**src/rtl/noc_pkg.sv**
```systemverilog
// Shared types and helpers for the synchronous mesh router: port encoding,
// dimension-ordered route function and round-robin pick.
package noc_pkg;

  localparam int NPORTS = 5;

  typedef enum logic [2:0] {
    PE = 3'd0,
    N  = 3'd1,
    E  = 3'd2,
    S  = 3'd3,
    W  = 3'd4
  } port_e;

  // X first, then Y; a flit already at its destination goes to the local PE.
  function automatic port_e xy_route(input int dx, input int dy, input int myx, input int myy);
    port_e p;
    if (dx > myx) begin
      p = E;
    end else if (dx < myx) begin
      p = W;
    end else if (dy > myy) begin
      p = N;
    end else if (dy < myy) begin
      p = S;
    end else begin
      p = PE;
    end
    return p;
  endfunction

  function automatic logic [2:0] rr_pick(input logic [NPORTS-1:0] req, input logic [2:0] ptr);
    logic [2:0] pick;
    logic       found;
    int         idx;
    pick  = ptr;
    found = 1'b0;
    for (int k = 0; k < NPORTS; k++) begin
      idx = (int'(ptr) + k) % NPORTS;
      if (!found && req[idx]) begin
        pick  = 3'(idx);
        found = 1'b1;
      end else begin
        found = found;
      end
    end
    return pick;
  endfunction

endpackage

```
**src/rtl/noc_router_sync_if.sv**
```systemverilog
// Five-port flit handshake bundle between a router and its neighbours.
interface noc_router_sync_if #(parameter int WIDTH = 15);
  import noc_pkg::*;

  logic [NPORTS-1:0]            in_valid;
  logic [NPORTS-1:0][WIDTH-1:0] in_data;
  logic [NPORTS-1:0]            in_ready;
  logic [NPORTS-1:0]            out_valid;
  logic [NPORTS-1:0][WIDTH-1:0] out_data;
  logic [NPORTS-1:0]            out_ready;

  modport master (output in_valid, in_data, out_ready,
                  input  in_ready, out_valid, out_data);
  modport slave  (input  in_valid, in_data, out_ready,
                  output in_ready, out_valid, out_data);
endinterface

```
**src/rtl/noc_fifo_sync.sv**
```systemverilog
// Per-input flit FIFO; DEPTH must be a power of two so the pointers wrap naturally.
module noc_fifo_sync #(
  parameter int WIDTH = 15,
  parameter int DEPTH = 4
) (
  input  logic             clk,
  input  logic             rst_n,
  input  logic             push,
  input  logic [WIDTH-1:0] din,
  input  logic             pop,
  output logic             full,
  output logic             empty,
  output logic [WIDTH-1:0] head
);
  localparam int AW = $clog2(DEPTH);
  localparam logic [AW:0] FULL_CNT = (AW+1)'(DEPTH);

  logic [WIDTH-1:0] mem_r [DEPTH];
  logic [AW-1:0]    rd_ptr_r;
  logic [AW-1:0]    wr_ptr_r;
  logic [AW:0]      count_r;
  logic             do_push_s;
  logic             do_pop_s;

  assign do_push_s = push && !full;
  assign do_pop_s  = pop && !empty;
  assign full      = (count_r == FULL_CNT);
  assign empty     = (count_r == '0);
  assign head      = mem_r[rd_ptr_r];

  // Storage, pointers and occupancy.
  always_ff @(posedge clk or negedge rst_n) begin
    if (!rst_n) begin
      for (int i = 0; i < DEPTH; i++) begin
        mem_r[i] <= '0;
      end
      rd_ptr_r <= '0;
      wr_ptr_r <= '0;
      count_r  <= '0;
    end else begin
      if (do_push_s) begin
        mem_r[wr_ptr_r] <= din;
        wr_ptr_r        <= wr_ptr_r + 1'b1;
      end
      if (do_pop_s) begin
        rd_ptr_r <= rd_ptr_r + 1'b1;
      end
      case ({do_push_s, do_pop_s})
        2'b10:   count_r <= count_r + 1'b1;
        2'b01:   count_r <= count_r - 1'b1;
        default: count_r <= count_r;
      endcase
    end
  end

endmodule

```
**src/rtl/noc_router_sync.sv**
```systemverilog
// Single-flit 5-port mesh router: input FIFOs, XY route decode, per-output
// round-robin arbitration into registered output slots, dropped-flit counter.
module noc_router_sync
  import noc_pkg::*;
#(
  parameter int                WIDTH   = 15,
  parameter int                DEPTH   = 4,
  parameter int                ROW     = 4,
  parameter int                COL     = 4,
  parameter int                MY_X    = 0,
  parameter int                MY_Y    = 0,
  parameter int                X_LSB   = 4,
  parameter int                Y_LSB   = 7,
  parameter logic [NPORTS-1:0] PORT_EN = 5'b11111
) (
  input  logic               clk,
  input  logic               rst_n,
  noc_router_sync_if.slave   bus,
  output logic               drop_pulse,
  output logic [7:0]         drop_cnt
);
  localparam int XW = (COL > 1) ? $clog2(COL) : 1;
  localparam int YW = (ROW > 1) ? $clog2(ROW) : 1;

  logic [NPORTS-1:0][WIDTH-1:0]  head_s;
  logic [NPORTS-1:0]             full_s, empty_s, push_s, pop_s, drop_s, in_ready_s;
  int                            dx_s [NPORTS];
  int                            dy_s [NPORTS];
  port_e                         dest_s [NPORTS];
  logic [NPORTS-1:0][NPORTS-1:0] req_s;
  logic [NPORTS-1:0]             grant_s;
  logic [2:0]                    grantee_s [NPORTS];
  logic [2:0]                    n_drop_s;
  logic [8:0]                    cnt_sum_s;

  logic [NPORTS-1:0]             out_valid_r;
  logic [NPORTS-1:0][WIDTH-1:0]  out_data_r;
  logic [2:0]                    rr_ptr_r [NPORTS];
  logic                          drop_pulse_r;
  logic [7:0]                    drop_cnt_r;

  // Readiness looks only at registered occupancy, never at a same-cycle pop.
  assign in_ready_s    = PORT_EN & ~full_s;
  assign push_s        = bus.in_valid & in_ready_s;
  assign bus.in_ready  = in_ready_s;
  assign bus.out_valid = out_valid_r;
  assign bus.out_data  = out_data_r;
  assign drop_pulse    = drop_pulse_r;
  assign drop_cnt      = drop_cnt_r;

  for (genvar p = 0; p < NPORTS; p++) begin : g_in
    noc_fifo_sync #(.WIDTH(WIDTH), .DEPTH(DEPTH)) u_fifo (
      .clk   (clk),
      .rst_n (rst_n),
      .push  (push_s[p]),
      .din   (bus.in_data[p]),
      .pop   (pop_s[p]),
      .full  (full_s[p]),
      .empty (empty_s[p]),
      .head  (head_s[p])
    );
  end

  // Route decode: each non-empty head either requests one output or is dropped.
  always_comb begin
    req_s  = '0;
    drop_s = '0;
    for (int p = 0; p < NPORTS; p++) begin
      dx_s[p]   = int'(head_s[p][X_LSB +: XW]);
      dy_s[p]   = int'(head_s[p][Y_LSB +: YW]);
      dest_s[p] = xy_route(dx_s[p], dy_s[p], MY_X, MY_Y);
      if (empty_s[p]) begin
        drop_s[p] = 1'b0;
      end else if (dx_s[p] >= COL || dy_s[p] >= ROW || !PORT_EN[dest_s[p]]) begin
        drop_s[p] = 1'b1;
      end else begin
        req_s[dest_s[p]][p] = 1'b1;
      end
    end
  end

  // Per-output arbitration; drops and grants together form the FIFO pops.
  always_comb begin
    grant_s = '0;
    pop_s   = drop_s;
    for (int o = 0; o < NPORTS; o++) begin
      grantee_s[o] = rr_pick(req_s[o], rr_ptr_r[o]);
      if ((!out_valid_r[o] || bus.out_ready[o]) && (|req_s[o])) begin
        grant_s[o]            = 1'b1;
        pop_s[grantee_s[o]]   = 1'b1;
      end else begin
        grant_s[o] = 1'b0;
      end
    end
  end

  // Number of flits dropped this cycle and the unsaturated next count.
  always_comb begin
    n_drop_s = 3'd0;
    for (int p = 0; p < NPORTS; p++) begin
      n_drop_s = n_drop_s + {2'b00, drop_s[p]};
    end
    cnt_sum_s = {1'b0, drop_cnt_r} + {6'b000000, n_drop_s};
  end

  // Output slots and round-robin pointers.
  always_ff @(posedge clk or negedge rst_n) begin
    if (!rst_n) begin
      out_valid_r <= '0;
      out_data_r  <= '0;
      for (int o = 0; o < NPORTS; o++) begin
        rr_ptr_r[o] <= 3'd0;
      end
    end else begin
      for (int o = 0; o < NPORTS; o++) begin
        if (grant_s[o]) begin
          out_valid_r[o] <= 1'b1;
          out_data_r[o]  <= head_s[grantee_s[o]];
          rr_ptr_r[o]    <= (grantee_s[o] == 3'd4) ? 3'd0 : grantee_s[o] + 3'd1;
        end else if (bus.out_ready[o]) begin
          out_valid_r[o] <= 1'b0;
        end else begin
          out_valid_r[o] <= out_valid_r[o];
        end
      end
    end
  end

  // Drop pulse and saturating drop counter.
  always_ff @(posedge clk or negedge rst_n) begin
    if (!rst_n) begin
      drop_pulse_r <= 1'b0;
      drop_cnt_r   <= 8'd0;
    end else begin
      drop_pulse_r <= |drop_s;
      drop_cnt_r   <= (cnt_sum_s > 9'd255) ? 8'd255 : cnt_sum_s[7:0];
    end
  end

endmodule

```
**src/flat_wrapper.sv**
```systemverilog
// flat-port wrapper written by rule: the top's interface ports become plain ports
module noc_router_sync_flat import noc_pkg::*;
#(
  parameter int                WIDTH   = 15,
  parameter int                DEPTH   = 4,
  parameter int                ROW     = 4,
  parameter int                COL     = 4,
  parameter int                MY_X    = 0,
  parameter int                MY_Y    = 0,
  parameter int                X_LSB   = 4,
  parameter int                Y_LSB   = 7,
  parameter logic [NPORTS-1:0] PORT_EN = 5'b11111
)
  (clk, rst_n, drop_pulse, drop_cnt, bus_in_valid, bus_in_data, bus_out_ready, bus_in_ready, bus_out_valid, bus_out_data);
  noc_router_sync_if #(.WIDTH(WIDTH)) bus_i ();
  input  logic clk;
  input  logic rst_n;
  output logic drop_pulse;
  output logic [7:0] drop_cnt;
  input wire logic [$bits(bus_i.in_valid)-1:0] bus_in_valid;
  input wire logic [$bits(bus_i.in_data)-1:0] bus_in_data;
  input wire logic [$bits(bus_i.out_ready)-1:0] bus_out_ready;
  output wire logic [$bits(bus_i.in_ready)-1:0] bus_in_ready;
  output wire logic [$bits(bus_i.out_valid)-1:0] bus_out_valid;
  output wire logic [$bits(bus_i.out_data)-1:0] bus_out_data;
  assign bus_i.in_valid = bus_in_valid;
  assign bus_i.in_data = bus_in_data;
  assign bus_i.out_ready = bus_out_ready;
  assign bus_in_ready = bus_i.in_ready;
  assign bus_out_valid = bus_i.out_valid;
  assign bus_out_data = bus_i.out_data;
  noc_router_sync #(.WIDTH(WIDTH), .DEPTH(DEPTH), .ROW(ROW), .COL(COL), .MY_X(MY_X), .MY_Y(MY_Y), .X_LSB(X_LSB), .Y_LSB(Y_LSB), .PORT_EN(PORT_EN)) u_core (.clk(clk), .rst_n(rst_n), .bus(bus_i), .drop_pulse(drop_pulse), .drop_cnt(drop_cnt));
endmodule
```
**config.mk**
```make
export PLATFORM = asap7
export DESIGN_NAME = noc_router_sync_flat
export DESIGN_NICKNAME = d
export VERILOG_FILES = /design/src/rtl/noc_pkg.sv /design/src/rtl/noc_router_sync_if.sv /design/src/rtl/noc_fifo_sync.sv /design/src/rtl/noc_router_sync.sv /design/src/flat_wrapper.sv
export SDC_FILE = /design/constraint.sdc
export NUM_CORES = 1
export LEC_CHECK = 0
export ABC_CLOCK_PERIOD_IN_PS = 954
export BUFFER_PORTS_ARGS = -buffer_cell BUFx2_ASAP7_75t_R
export CORE_UTILIZATION = 31
export CORNER = TC
export CTS_CLUSTER_DIAMETER = 8
export DETAILED_ROUTE_END_ITERATION = 16
export GPL_TIMING_DRIVEN = 0
export PLACE_DENSITY_LB_ADDON = 0.15
export SLEW_MARGIN = 20
export SYNTH_ARGS = -nofsm -noshare
export SYNTH_HDL_FRONTEND = slang
export SYNTH_HIERARCHICAL = 1
export SYNTH_MINIMUM_KEEP_SIZE = 0
export SYNTH_SLANG_ARGS = --single-unit
```
**constraint.sdc**
```tcl
# times in ps, capacitances in fF
create_clock -name clk -period 954 [get_ports clk]
set_input_delay 0 -clock clk [delete_from_list [all_inputs] [get_ports clk]]
set_output_delay 0 -clock clk [all_outputs]
set_load 2 [all_outputs]
```
==> results_dict.tcl, run 1 <==
set metrics [dict create \
    num_rows 129 \
    synth_comb_area_leader "compound AO/OA/AOI/OAI gates" \
    synth.top_cells.by_area "DFFASRHQNx1 (39%), NAND2x1 (7.9%), OA21x2 (7.2%)" \
    yosys.area.top_type "DFFASRHQNx1" \
    clk_path_buf_depth 3 \
    grt.total_usage 0.0982 \
    area_growth_pct 25.9 \
    fp.dieArea_um2 1360 \
    tns_ps 0 \
    worstMarginPinSlew_ps 161 \
    r2r-end "u_core/g_in[2].u_fifo/count_r[2]" \
    finalHoldViolations 0 \
    grt_max_degree 81 \
    layout-drive-gt1-share 0.418 \
    grt_pass1_wl_um 16600 \
    wl_m2_um 4710 \
    netlist_instances 2806 \
    drv_slew 0 \
    dr_wl_m3_um 5510 \
    synth_most_common_cell "DFFASRHQNx1" \
    vias 31500 \
    post-route-period-util 0.873 \
    yosysSeqAreaShare 0.393 \
    synthSimpleGateAreaFrac 0.237 \
    initial_core_util 0.312 \
    synth_top_area_share 0.393 \
    die_w_um 36.9 \
    dr.first_iter.drc_count 648 \
    status "finished, final reports clean" \
    synth_cell_type_count 53 \
    arrival_ps 909 \
    clock_latency_ps 103 \
    rsz0062_at_grt "false" \
    fin_nets 4007 \
    setup_viol 0 \
    core_um2 1220 \
    ys_async_sr_fraction 1.00 \
    drt_wl_total_um 11400 \
    synth_commonest_cells "DFFASRHQNx1 (392), NAND2x1 (341), OA21x2 (266), INVx1 (261), AO21x1 (211)" \
    drt-vias-per-instance 7.36 \
    cts_sinks 392 \
    cts_tree "done" \
    dr_wl_m4_um 873 \
    routedWlPerCell_um 2.67 \
    min_period_ps 833 \
    endpoint_kind "flop" \
    cts_root_buf "BUFx8" \
    max_stage_delay_ps 66 \
    yosys.area_share.adder 0.000347 \
    synth_ff_type "DFFASRHQNx1" \
    clock.fmax_mhz 1200 \
    synth_seq_cells 392 \
    path_clk_slew_ps 15 \
    crit_path_max_fanout 10 \
    relSlewSlack 0.498 \
    crit_path_top_delay_cell "OR5x1" \
    cp.required_ps 1030 \
    ys_warn_count 38 \
    htreeDepth 2 \
    portBuffers 137 \
    reg2reg_depth 21 \
    die_h_um 36.9 \
    clock-skew-final_ps 12.6 \
    synth_xor_xnor_area_share 0.0142 \
    min_to "u_core/g_in[1].u_fifo/mem_r[20]" \
    holdPathStages 7 \
    cts_buffers 43 \
    regToRegSetupSlack_ps 121 \
    hpwlAfterDp_um 8260 \
    dr.pass1.iters 4 \
    r2r_start "u_core/g_in[3].u_fifo/rd_ptr_r[0]" \
    critPathKind "flop to flop" \
    hold_path.startpoint "bus_in_data[20]" \
    hold_path.class "input pin to flop" \
    drc_errors 0 \
    syn_area_per_cell_um2 0.135 \
    crit_family "compound AO/OA/AOI/OAI gates" \
    grt_pass1_vias 27600 \
    netlist_area_um2 378 \
    maxCapViolCount 0 \
    gp_congestion 0.586 \
    path_cells "BUFx2 > BUFx3 > NAND2x1 > OA211x2 > AO21x1 > OR5x1 > BUFx6f > OR3x1 > AND4x2 > AOI221x1 > NOR3x1 > OA33x2 > AO211x2 > NAND2x2 > BUFx4f > AO32x1 > AO21x1 > INVx1 > AND3x1 > AO222x2 > INVx1" \
    synth-compound-area-share 0.264 \
    grt_overflow 0 \
    ios 181 \
    ant_nets 0 \
    antennaDiodeCount 0 \
    crit_buf_inv 6 \
    crit_path_start_kind "flop" \
]
-- area by class of cell --
type                    instances  area (µm²)
clock inverters                31        6.79
multi-input cells            1880         195
plain buffers                 263        23.0
fillers                      6312         739
repair buffers                643        49.0
inverters                     264        11.6
flip-flops and latches        392         149
well taps                     323        9.42
clock buffers                  47        14.1
tie cells                     433        18.9
-- cell usage in the layout (no fill, tap or decap), types with 115 or more instances in the layout --
master,Yosys,final
AND3x1,194,194
NOR2x1,115,115
AO21x1,211,211
NAND2x1,341,341
OA21x2,266,266
TIEHIx1,6,392
BUFx2,176,811
OA211x2,115,115
INVx1,261,261
DFFASRHQNx1,392,392
-- sequential cells by signal, indices dropped and copies added, names as in the netlist --
name	flops
u_core/bus.out_data	45
u_core/bus.out_valid	3
u_core/g_in.u_fifo/count_r	15
u_core/g_in.u_fifo/mem_r	300
u_core/g_in.u_fifo/rd_ptr_r	10
u_core/g_in.u_fifo/wr_ptr_r	10
u_core/rr_ptr_r	9
-- worst reg2reg max path, stage delays in order, from the launching register on --
cell         delay (ps)
DFFASRHQNx1          53
BUFx2                32
BUFx3                39
NAND2x1              13
OA211x2              36
AO21x1               47
OR5x1                69
BUFx6f               28
OR3x1                31
AND4x2               23
AOI221x1             55
NOR3x1               47
OA33x2               46
AO211x2              37
NAND2x2              29
BUFx4f               32
AO32x1               33
AO21x1               39
INVx1                35
AND3x1               33
AO222x2              43
INVx1                 9
-- per-layer routing --
| layer | track usage | vias to the layer above | part of all wire |
|---|---|---|---|
| M6 | 0 | 0 | 0 |
| M5 | 0.0199 | 0 | 0.027 |
| M4 | 0.0189 | 234 | 0.076 |
| M7 | 0 | - | 0 |
| M3 | 0.198 | 1609 | 0.48 |
| M1 | - | 11500 | - |
| M2 | 0.242 | 18100 | 0.41 |
-- cell families after synthesis --
| group | Yosys count |
|---|---|
| XOR/XNOR | 33 |
| AND/OR/NAND/NOR | 974 |
| other | 7 |
| buffers and inverters | 527 |
| AO/OA/AOI/OAI | 872 |
| flip-flops | 392 |
| adder cells (fa/ha/maj) | 1 |
-- metrics by stage --
stage / setup WS (ps) / instance area [µm²] / hold slack, ps / util / std cells
after floorplan: 244 / 397 / -21.2 / - / 3232
after global placement: 132 / 417 / 15.2 / 0.343 / 3692
after detailed placement: 136 / 419 / 12.8 / 0.345 / 3697
after CTS: 130 / 476 / 0.186 / 0.392 / 4276
after global routing: 96.5 / 476 / 3.29 / 0.392 / 4276
final: 121 / 476 / 11.4 / 0.392 / 4276
-- worst max-delay path by stage --
stage	to	startpoint	depth (start not counted)	slack [ps]
after floorplan	u_core/g_in[3].u_fifo/count_r[2]	u_core/g_in[3].u_fifo/rd_ptr_r[0]	21	244
after global placement	u_core/g_in[0].u_fifo/mem_r[8]	rst_n	1	132
after detailed placement	u_core/g_in[3].u_fifo/count_r[2]	u_core/g_in[3].u_fifo/rd_ptr_r[0]	21	136
after CTS	u_core/g_in[2].u_fifo/count_r[2]	u_core/g_in[3].u_fifo/rd_ptr_r[0]	21	130
after global routing	u_core/g_in[2].u_fifo/count_r[2]	u_core/g_in[3].u_fifo/rd_ptr_r[0]	21	97
final	u_core/g_in[2].u_fifo/count_r[2]	u_core/g_in[3].u_fifo/rd_ptr_r[0]	21	121
-- what timing repair did --
action	4_1_cts	5_1_grt
hold buffers	501	0
endpoints found under the hold margin	544	0
setup buffers	0	0
Power of run 1 is not shown: default switching activity piles up to over one toggle a cycle in this logic, so the estimate is an artifact.
==> inputs of run 2 (changes only) <==
- CORE_UTILIZATION: 31 -> 60
==> results_dict.tcl, run 2 (synthesis results as in run 1) <==
set metrics [dict create \
    drv_slew 0 \
    dr.pass1.iters 5 \
    area_growth_pct 23.1 \
    post-route-period-util 0.863 \
    clk_path_buf_depth 3 \
    fin_cells 4110 \
    cts_sinks 392 \
    wl_m2_um 3050 \
    drc_errors 0 \
    dr.first_iter.drc_count 1054 \
    setup_viol 0 \
    cts_buffers 30 \
    cp.required_ps 1032 \
    status "finished, final reports clean" \
    regMostFlops "u_core/g_in.u_fifo/mem_r" \
    initial_core_util 0.608 \
    ant_nets 0 \
    post-cts-setup-buffer-count 0 \
    ctsHoldBuffers 495 \
    cts_tree "done" \
    clock-skew-final_ps 12.5 \
    cts_root_buf "BUFx8" \
    rsz0062_at_grt "false" \
    hpwlAfterDp_um 7160 \
    utilization 0.749 \
    htreeDepth 1 \
    dr_wl_m4_um 1600 \
    clock.fmax_mhz 1210 \
    ios 181 \
    drt_wl_total_um 10200 \
    path_cells "BUFx2 > BUFx3 > NAND2x1 > OA21x2 > AO21x1 > NOR3x1 > AO32x1 > OA211x2 > OR3x1 > BUFx3 > OR5x1 > BUFx6f > OAI22x1 > AOI211x1 > OAI21x1 > BUFx2 > AND2x2 > AO21x1 > INVx1 > AND3x1 > AO222x2 > INVx1" \
    clock_latency_ps 104 \
    grt_pass1_wl_um 15500 \
    gp_congestion 0.636 \
    dp.cells 3558 \
    portBuffers 137 \
    largest_reg_flops 300 \
    max_stage_delay_ps 55 \
    grt_pass1_vias 29200 \
    dr_wl_m3_um 5230 \
    maxCapViolCount 0 \
    routedWlPerCell_um 2.48 \
    die_h_um 27.1 \
    crit_path_max_fanout 10 \
    core_um2 622 \
    crit_path_top_delay_cell "DFFASRHQNx1" \
    critPathKind "flop to flop" \
    crit_family "compound AO/OA/AOI/OAI gates" \
    vias 32300 \
    arrival_ps 902 \
    drt-vias-per-instance 7.86 \
    fp.dieArea_um2 735 \
    finalHoldViolations 0 \
    setup_slack_ps 130 \
    tns_ps 0 \
    path_clk_slew_ps 16 \
    crit_buf_inv 7 \
    grt.total_usage 0.163 \
    layout-drive-gt1-share 0.414 \
    dp_slack_ps 151 \
    grt_overflow 0 \
    layout_commonest_cell "BUFx2" \
    num_rows 92 \
    relSlewSlack 0.414 \
    min_period_ps 824 \
    grt_max_degree 86 \
    antennaDiodeCount 0 \
    die_w_um 27.1 \
    layout_common_cells "BUFx2 (807), DFFASRHQNx1 (392), TIEHIx1 (392), NAND2x1 (341), OA21x2 (266)" \
    worstMarginPinSlew_ps 188 \
    hold_path.class "input pin to flop" \
    endpoint_kind "flop" \
    fin_nets 3990 \
    crit_path_start_kind "flop" \
]
==> run 2: cell count changes in the layout (fill, tap and decap cells not counted), moves of 2 or more <==
cell	delta
BUFx16f	-12
BUFx2	-4
CKINVDCx10	-4
BUFx8	-3
INVx6	-3
BUFx12f	+2
CKINVDCx5p33	-2
INVx3	-2
==> run 2: area by class of cell <==
type,count,area (µm²)
clock buffer,33,9.75
buffer,263,23.0
sequential,392,149
clock inverter,22,4.83
tap,184,5.37
tie,433,18.9
fill,2982,156
multi-input combinational,1880,195
timing repair buffer,639,49.0
inverter,264,11.6
==> run 2: routing by layer <==
metal	GRT usage	share of wire	up-vias
M2	0.376	0.30	17400
M3	0.350	0.51	3108
M1	-	-	11500
M4	0.0326	0.16	334
M7	0.00243	0.0017	-
M6	0.000422	0.00029	4
M5	0.0314	0.030	5
==> run 2: final timing paths <==
path,startpoint,end,slack [ps],depth (start not counted)
max,u_core/g_in[2].u_fifo/rd_ptr_r[0],u_core/g_in[0].u_fifo/count_r[2],130,22
min,bus_out_ready[0],u_core/bus.out_valid[0],5,8
max reg2reg,u_core/g_in[2].u_fifo/rd_ptr_r[0],u_core/g_in[0].u_fifo/count_r[2],130,22
min reg2reg,u_core/bus.out_data[7],u_core/bus.out_data[7],68,2
max in group asynchronous,rst_n,u_core/g_in[3].u_fifo/mem_r[33],830,9
min in group asynchronous,rst_n,u_core/g_in[0].u_fifo/mem_r[11],7,7
==> run 2: worst reg2reg max path: stages (launching register included) <==
cell         delay (ps)
DFFASRHQNx1          55
BUFx2                32
BUFx3                37
NAND2x1              23
OA21x2               24
AO21x1               45
NOR3x1               48
AO32x1               44
OA211x2              36
OR3x1                30
BUFx3                28
OR5x1                49
BUFx6f               24
OAI22x1              17
AOI211x1             20
OAI21x1              40
BUFx2                45
AND2x2               30
AO21x1               44
INVx1                39
AND3x1               34
AO222x2              45
INVx1                10
==> run 2: stage by stage <==
step,hold WS (ps),cell area [µm²]
after global routing,3.03,466
after CTS,0.630,466
after floorplan,-21.2,397
final,4.90,466
after global placement,15.2,412
after detailed placement,11.9,415
Power of run 2 is left out for the same reason.
==> inputs of run 3 (changes only) <==
- CORE_MARGIN: not set -> 1.5
- SKIP_CTS_REPAIR_TIMING: not set -> 1
- SKIP_LAST_GASP: not set -> 1
==> results_dict.tcl, run 3 (synthesis results as in run 1) <==
set metrics [dict create \
    die_w_um 28.1 \
    grt_overflow 0 \
    setup_viol 0 \
    min_to "u_core/g_in[4].u_fifo/count_r[1]" \
    post-route-period-util 0.871 \
    clk_path_buf_depth 3 \
    critPathKind "flop to flop" \
    regMostFlops "u_core/g_in.u_fifo/mem_r" \
    wl_m2_um 3080 \
    layout-drive-gt1-share 0.413 \
    htreeDepth 1 \
    regToRegSetupSlack_ps 123 \
    cp.required_ps 1034 \
    routedWlPerCell_um 2.48 \
    ant_nets 0 \
    crit_path_max_fanout 10 \
    drt_wl_total_um 10200 \
    cts_sinks 392 \
    dr_wl_m3_um 5090 \
    hold_path.startpoint "bus_in_valid[4]" \
    gp_congestion 0.641 \
    hold_path.class "input pin to flop" \
    grt_pass1_wl_um 14400 \
    min_period_ps 831 \
    m3_usage 0.284 \
    clock-skew-final_ps 13.9 \
    crit_path_start_kind "flop" \
    r2r_start "u_core/g_in[1].u_fifo/rd_ptr_r[0]" \
    dr.pass1.iters 6 \
    endpoint_kind "flop" \
    status "finished, final reports clean" \
    maxCapViolCount 0 \
    dr.first_iter.drc_count 1005 \
    holdPathStages 7 \
    layout_commonest_cell "BUFx2" \
    clock_latency_ps 106 \
    grt_max_degree 88 \
    cts_buffers 31 \
    relSlewSlack 0.400 \
    drc_errors 0 \
    hpwlAfterDp_um 7200 \
    drv_slew 0 \
    fp.dieArea_um2 791 \
    die_h_um 28.1 \
    portBuffers 137 \
    r2r-end "u_core/g_in[2].u_fifo/count_r[2]" \
    reg2reg_depth 21 \
    area_growth_pct 22.6 \
    cts_root_buf "BUFx8" \
    busiest_layer "M2" \
    gr-usage-m2 0.338 \
    grt_use_m4 0.0317 \
    num_rows 92 \
    dp.cells 3558 \
    finalHoldViolations 0 \
    drt-vias-per-instance 7.82 \
    cts_tree "done" \
    whs_ps 3.43 \
    rsz0062_at_grt "false" \
    clock.fmax_mhz 1200 \
    path_clk_slew_ps 15 \
    ios 181 \
    grt.total_usage 0.139 \
    layout_common_cells "BUFx2 (798), DFFASRHQNx1 (392), TIEHIx1 (392), NAND2x1 (341), OA21x2 (266)" \
    grt_pass1_vias 25800 \
    fin_cells 4100 \
    core_um2 622 \
    initial_core_util 0.608 \
    vias 32100 \
    arrival_ps 911 \
    worstMarginPinSlew_ps 192 \
    fin_nets 3980 \
    dr_wl_m4_um 1630 \
    tns_ps 0 \
    largest_reg_flops 300 \
    antennaDiodeCount 0 \
]
==> run 3: area by class of cell <==
| cell class | count | area [µm²] |
|---|---|---|
| sequential | 392 | 149 |
| fill | 2957 | 158 |
| multi-input combinational | 1880 | 195 |
| buffer | 263 | 23.0 |
| tie | 433 | 18.9 |
| inverter | 264 | 11.6 |
| clock inverter | 20 | 3.35 |
| timing repair buffer | 628 | 47.7 |
| tap | 184 | 5.37 |
| clock buffer | 36 | 10.5 |
==> run 3: through the flow <==
stage / instance area, µm² / worst slack [ps] / utilization
floorplan: 397 / 244 / -
global placement: 412 / 153 / 0.663
detailed placement: 415 / 151 / 0.666
CTS: 429 / 143 / 0.689
global route: 464 / 103 / 0.746
finish: 464 / 123 / 0.746
==> run 3: worst max-delay path, cell delays in order, from the launching register on <==
cell,delay [ps]
DFFASRHQNx1,53
BUFx2,32
BUFx3,40
NAND2x1,15
OA211x2,37
AO21x1,43
OR5x1,62
BUFx6f,28
OR3x1,30
AND4x2,24
AOI221x1,55
NOR3x1,46
OA33x2,46
AO211x2,38
NAND2x2,27
BUFx4f,32
AO32x1,30
AO21x1,39
INVx1,31
AND3x1,32
AO222x2,43
INVx1,9
==> run 3: how the worst max path moves through the flow <==
stage | startpoint | to | cells after the start
3_5_place_dp | u_core/g_in[1].u_fifo/rd_ptr_r[0] | u_core/g_in[3].u_fifo/count_r[1] | 21
5_1_grt | u_core/g_in[2].u_fifo/rd_ptr_r[1] | u_core/g_in[0].u_fifo/count_r[2] | 19
4_1_cts | u_core/g_in[2].u_fifo/rd_ptr_r[1] | u_core/g_in[0].u_fifo/count_r[2] | 19
2_1_floorplan | u_core/g_in[3].u_fifo/rd_ptr_r[0] | u_core/g_in[3].u_fifo/count_r[2] | 21
6_report | u_core/g_in[1].u_fifo/rd_ptr_r[0] | u_core/g_in[2].u_fifo/count_r[2] | 21
3_3_place_gp | u_core/g_in[1].u_fifo/rd_ptr_r[0] | u_core/g_in[3].u_fifo/count_r[1] | 21
==> run 3: per-layer routing <==
layer	vias up	part of all wire
M7	-	0.00069
M6	2	0
M5	2	0.035
M1	11500	-
M2	17100	0.30
M3	3161	0.50
M4	347	0.16
Power of run 3 is left out for the same reason.
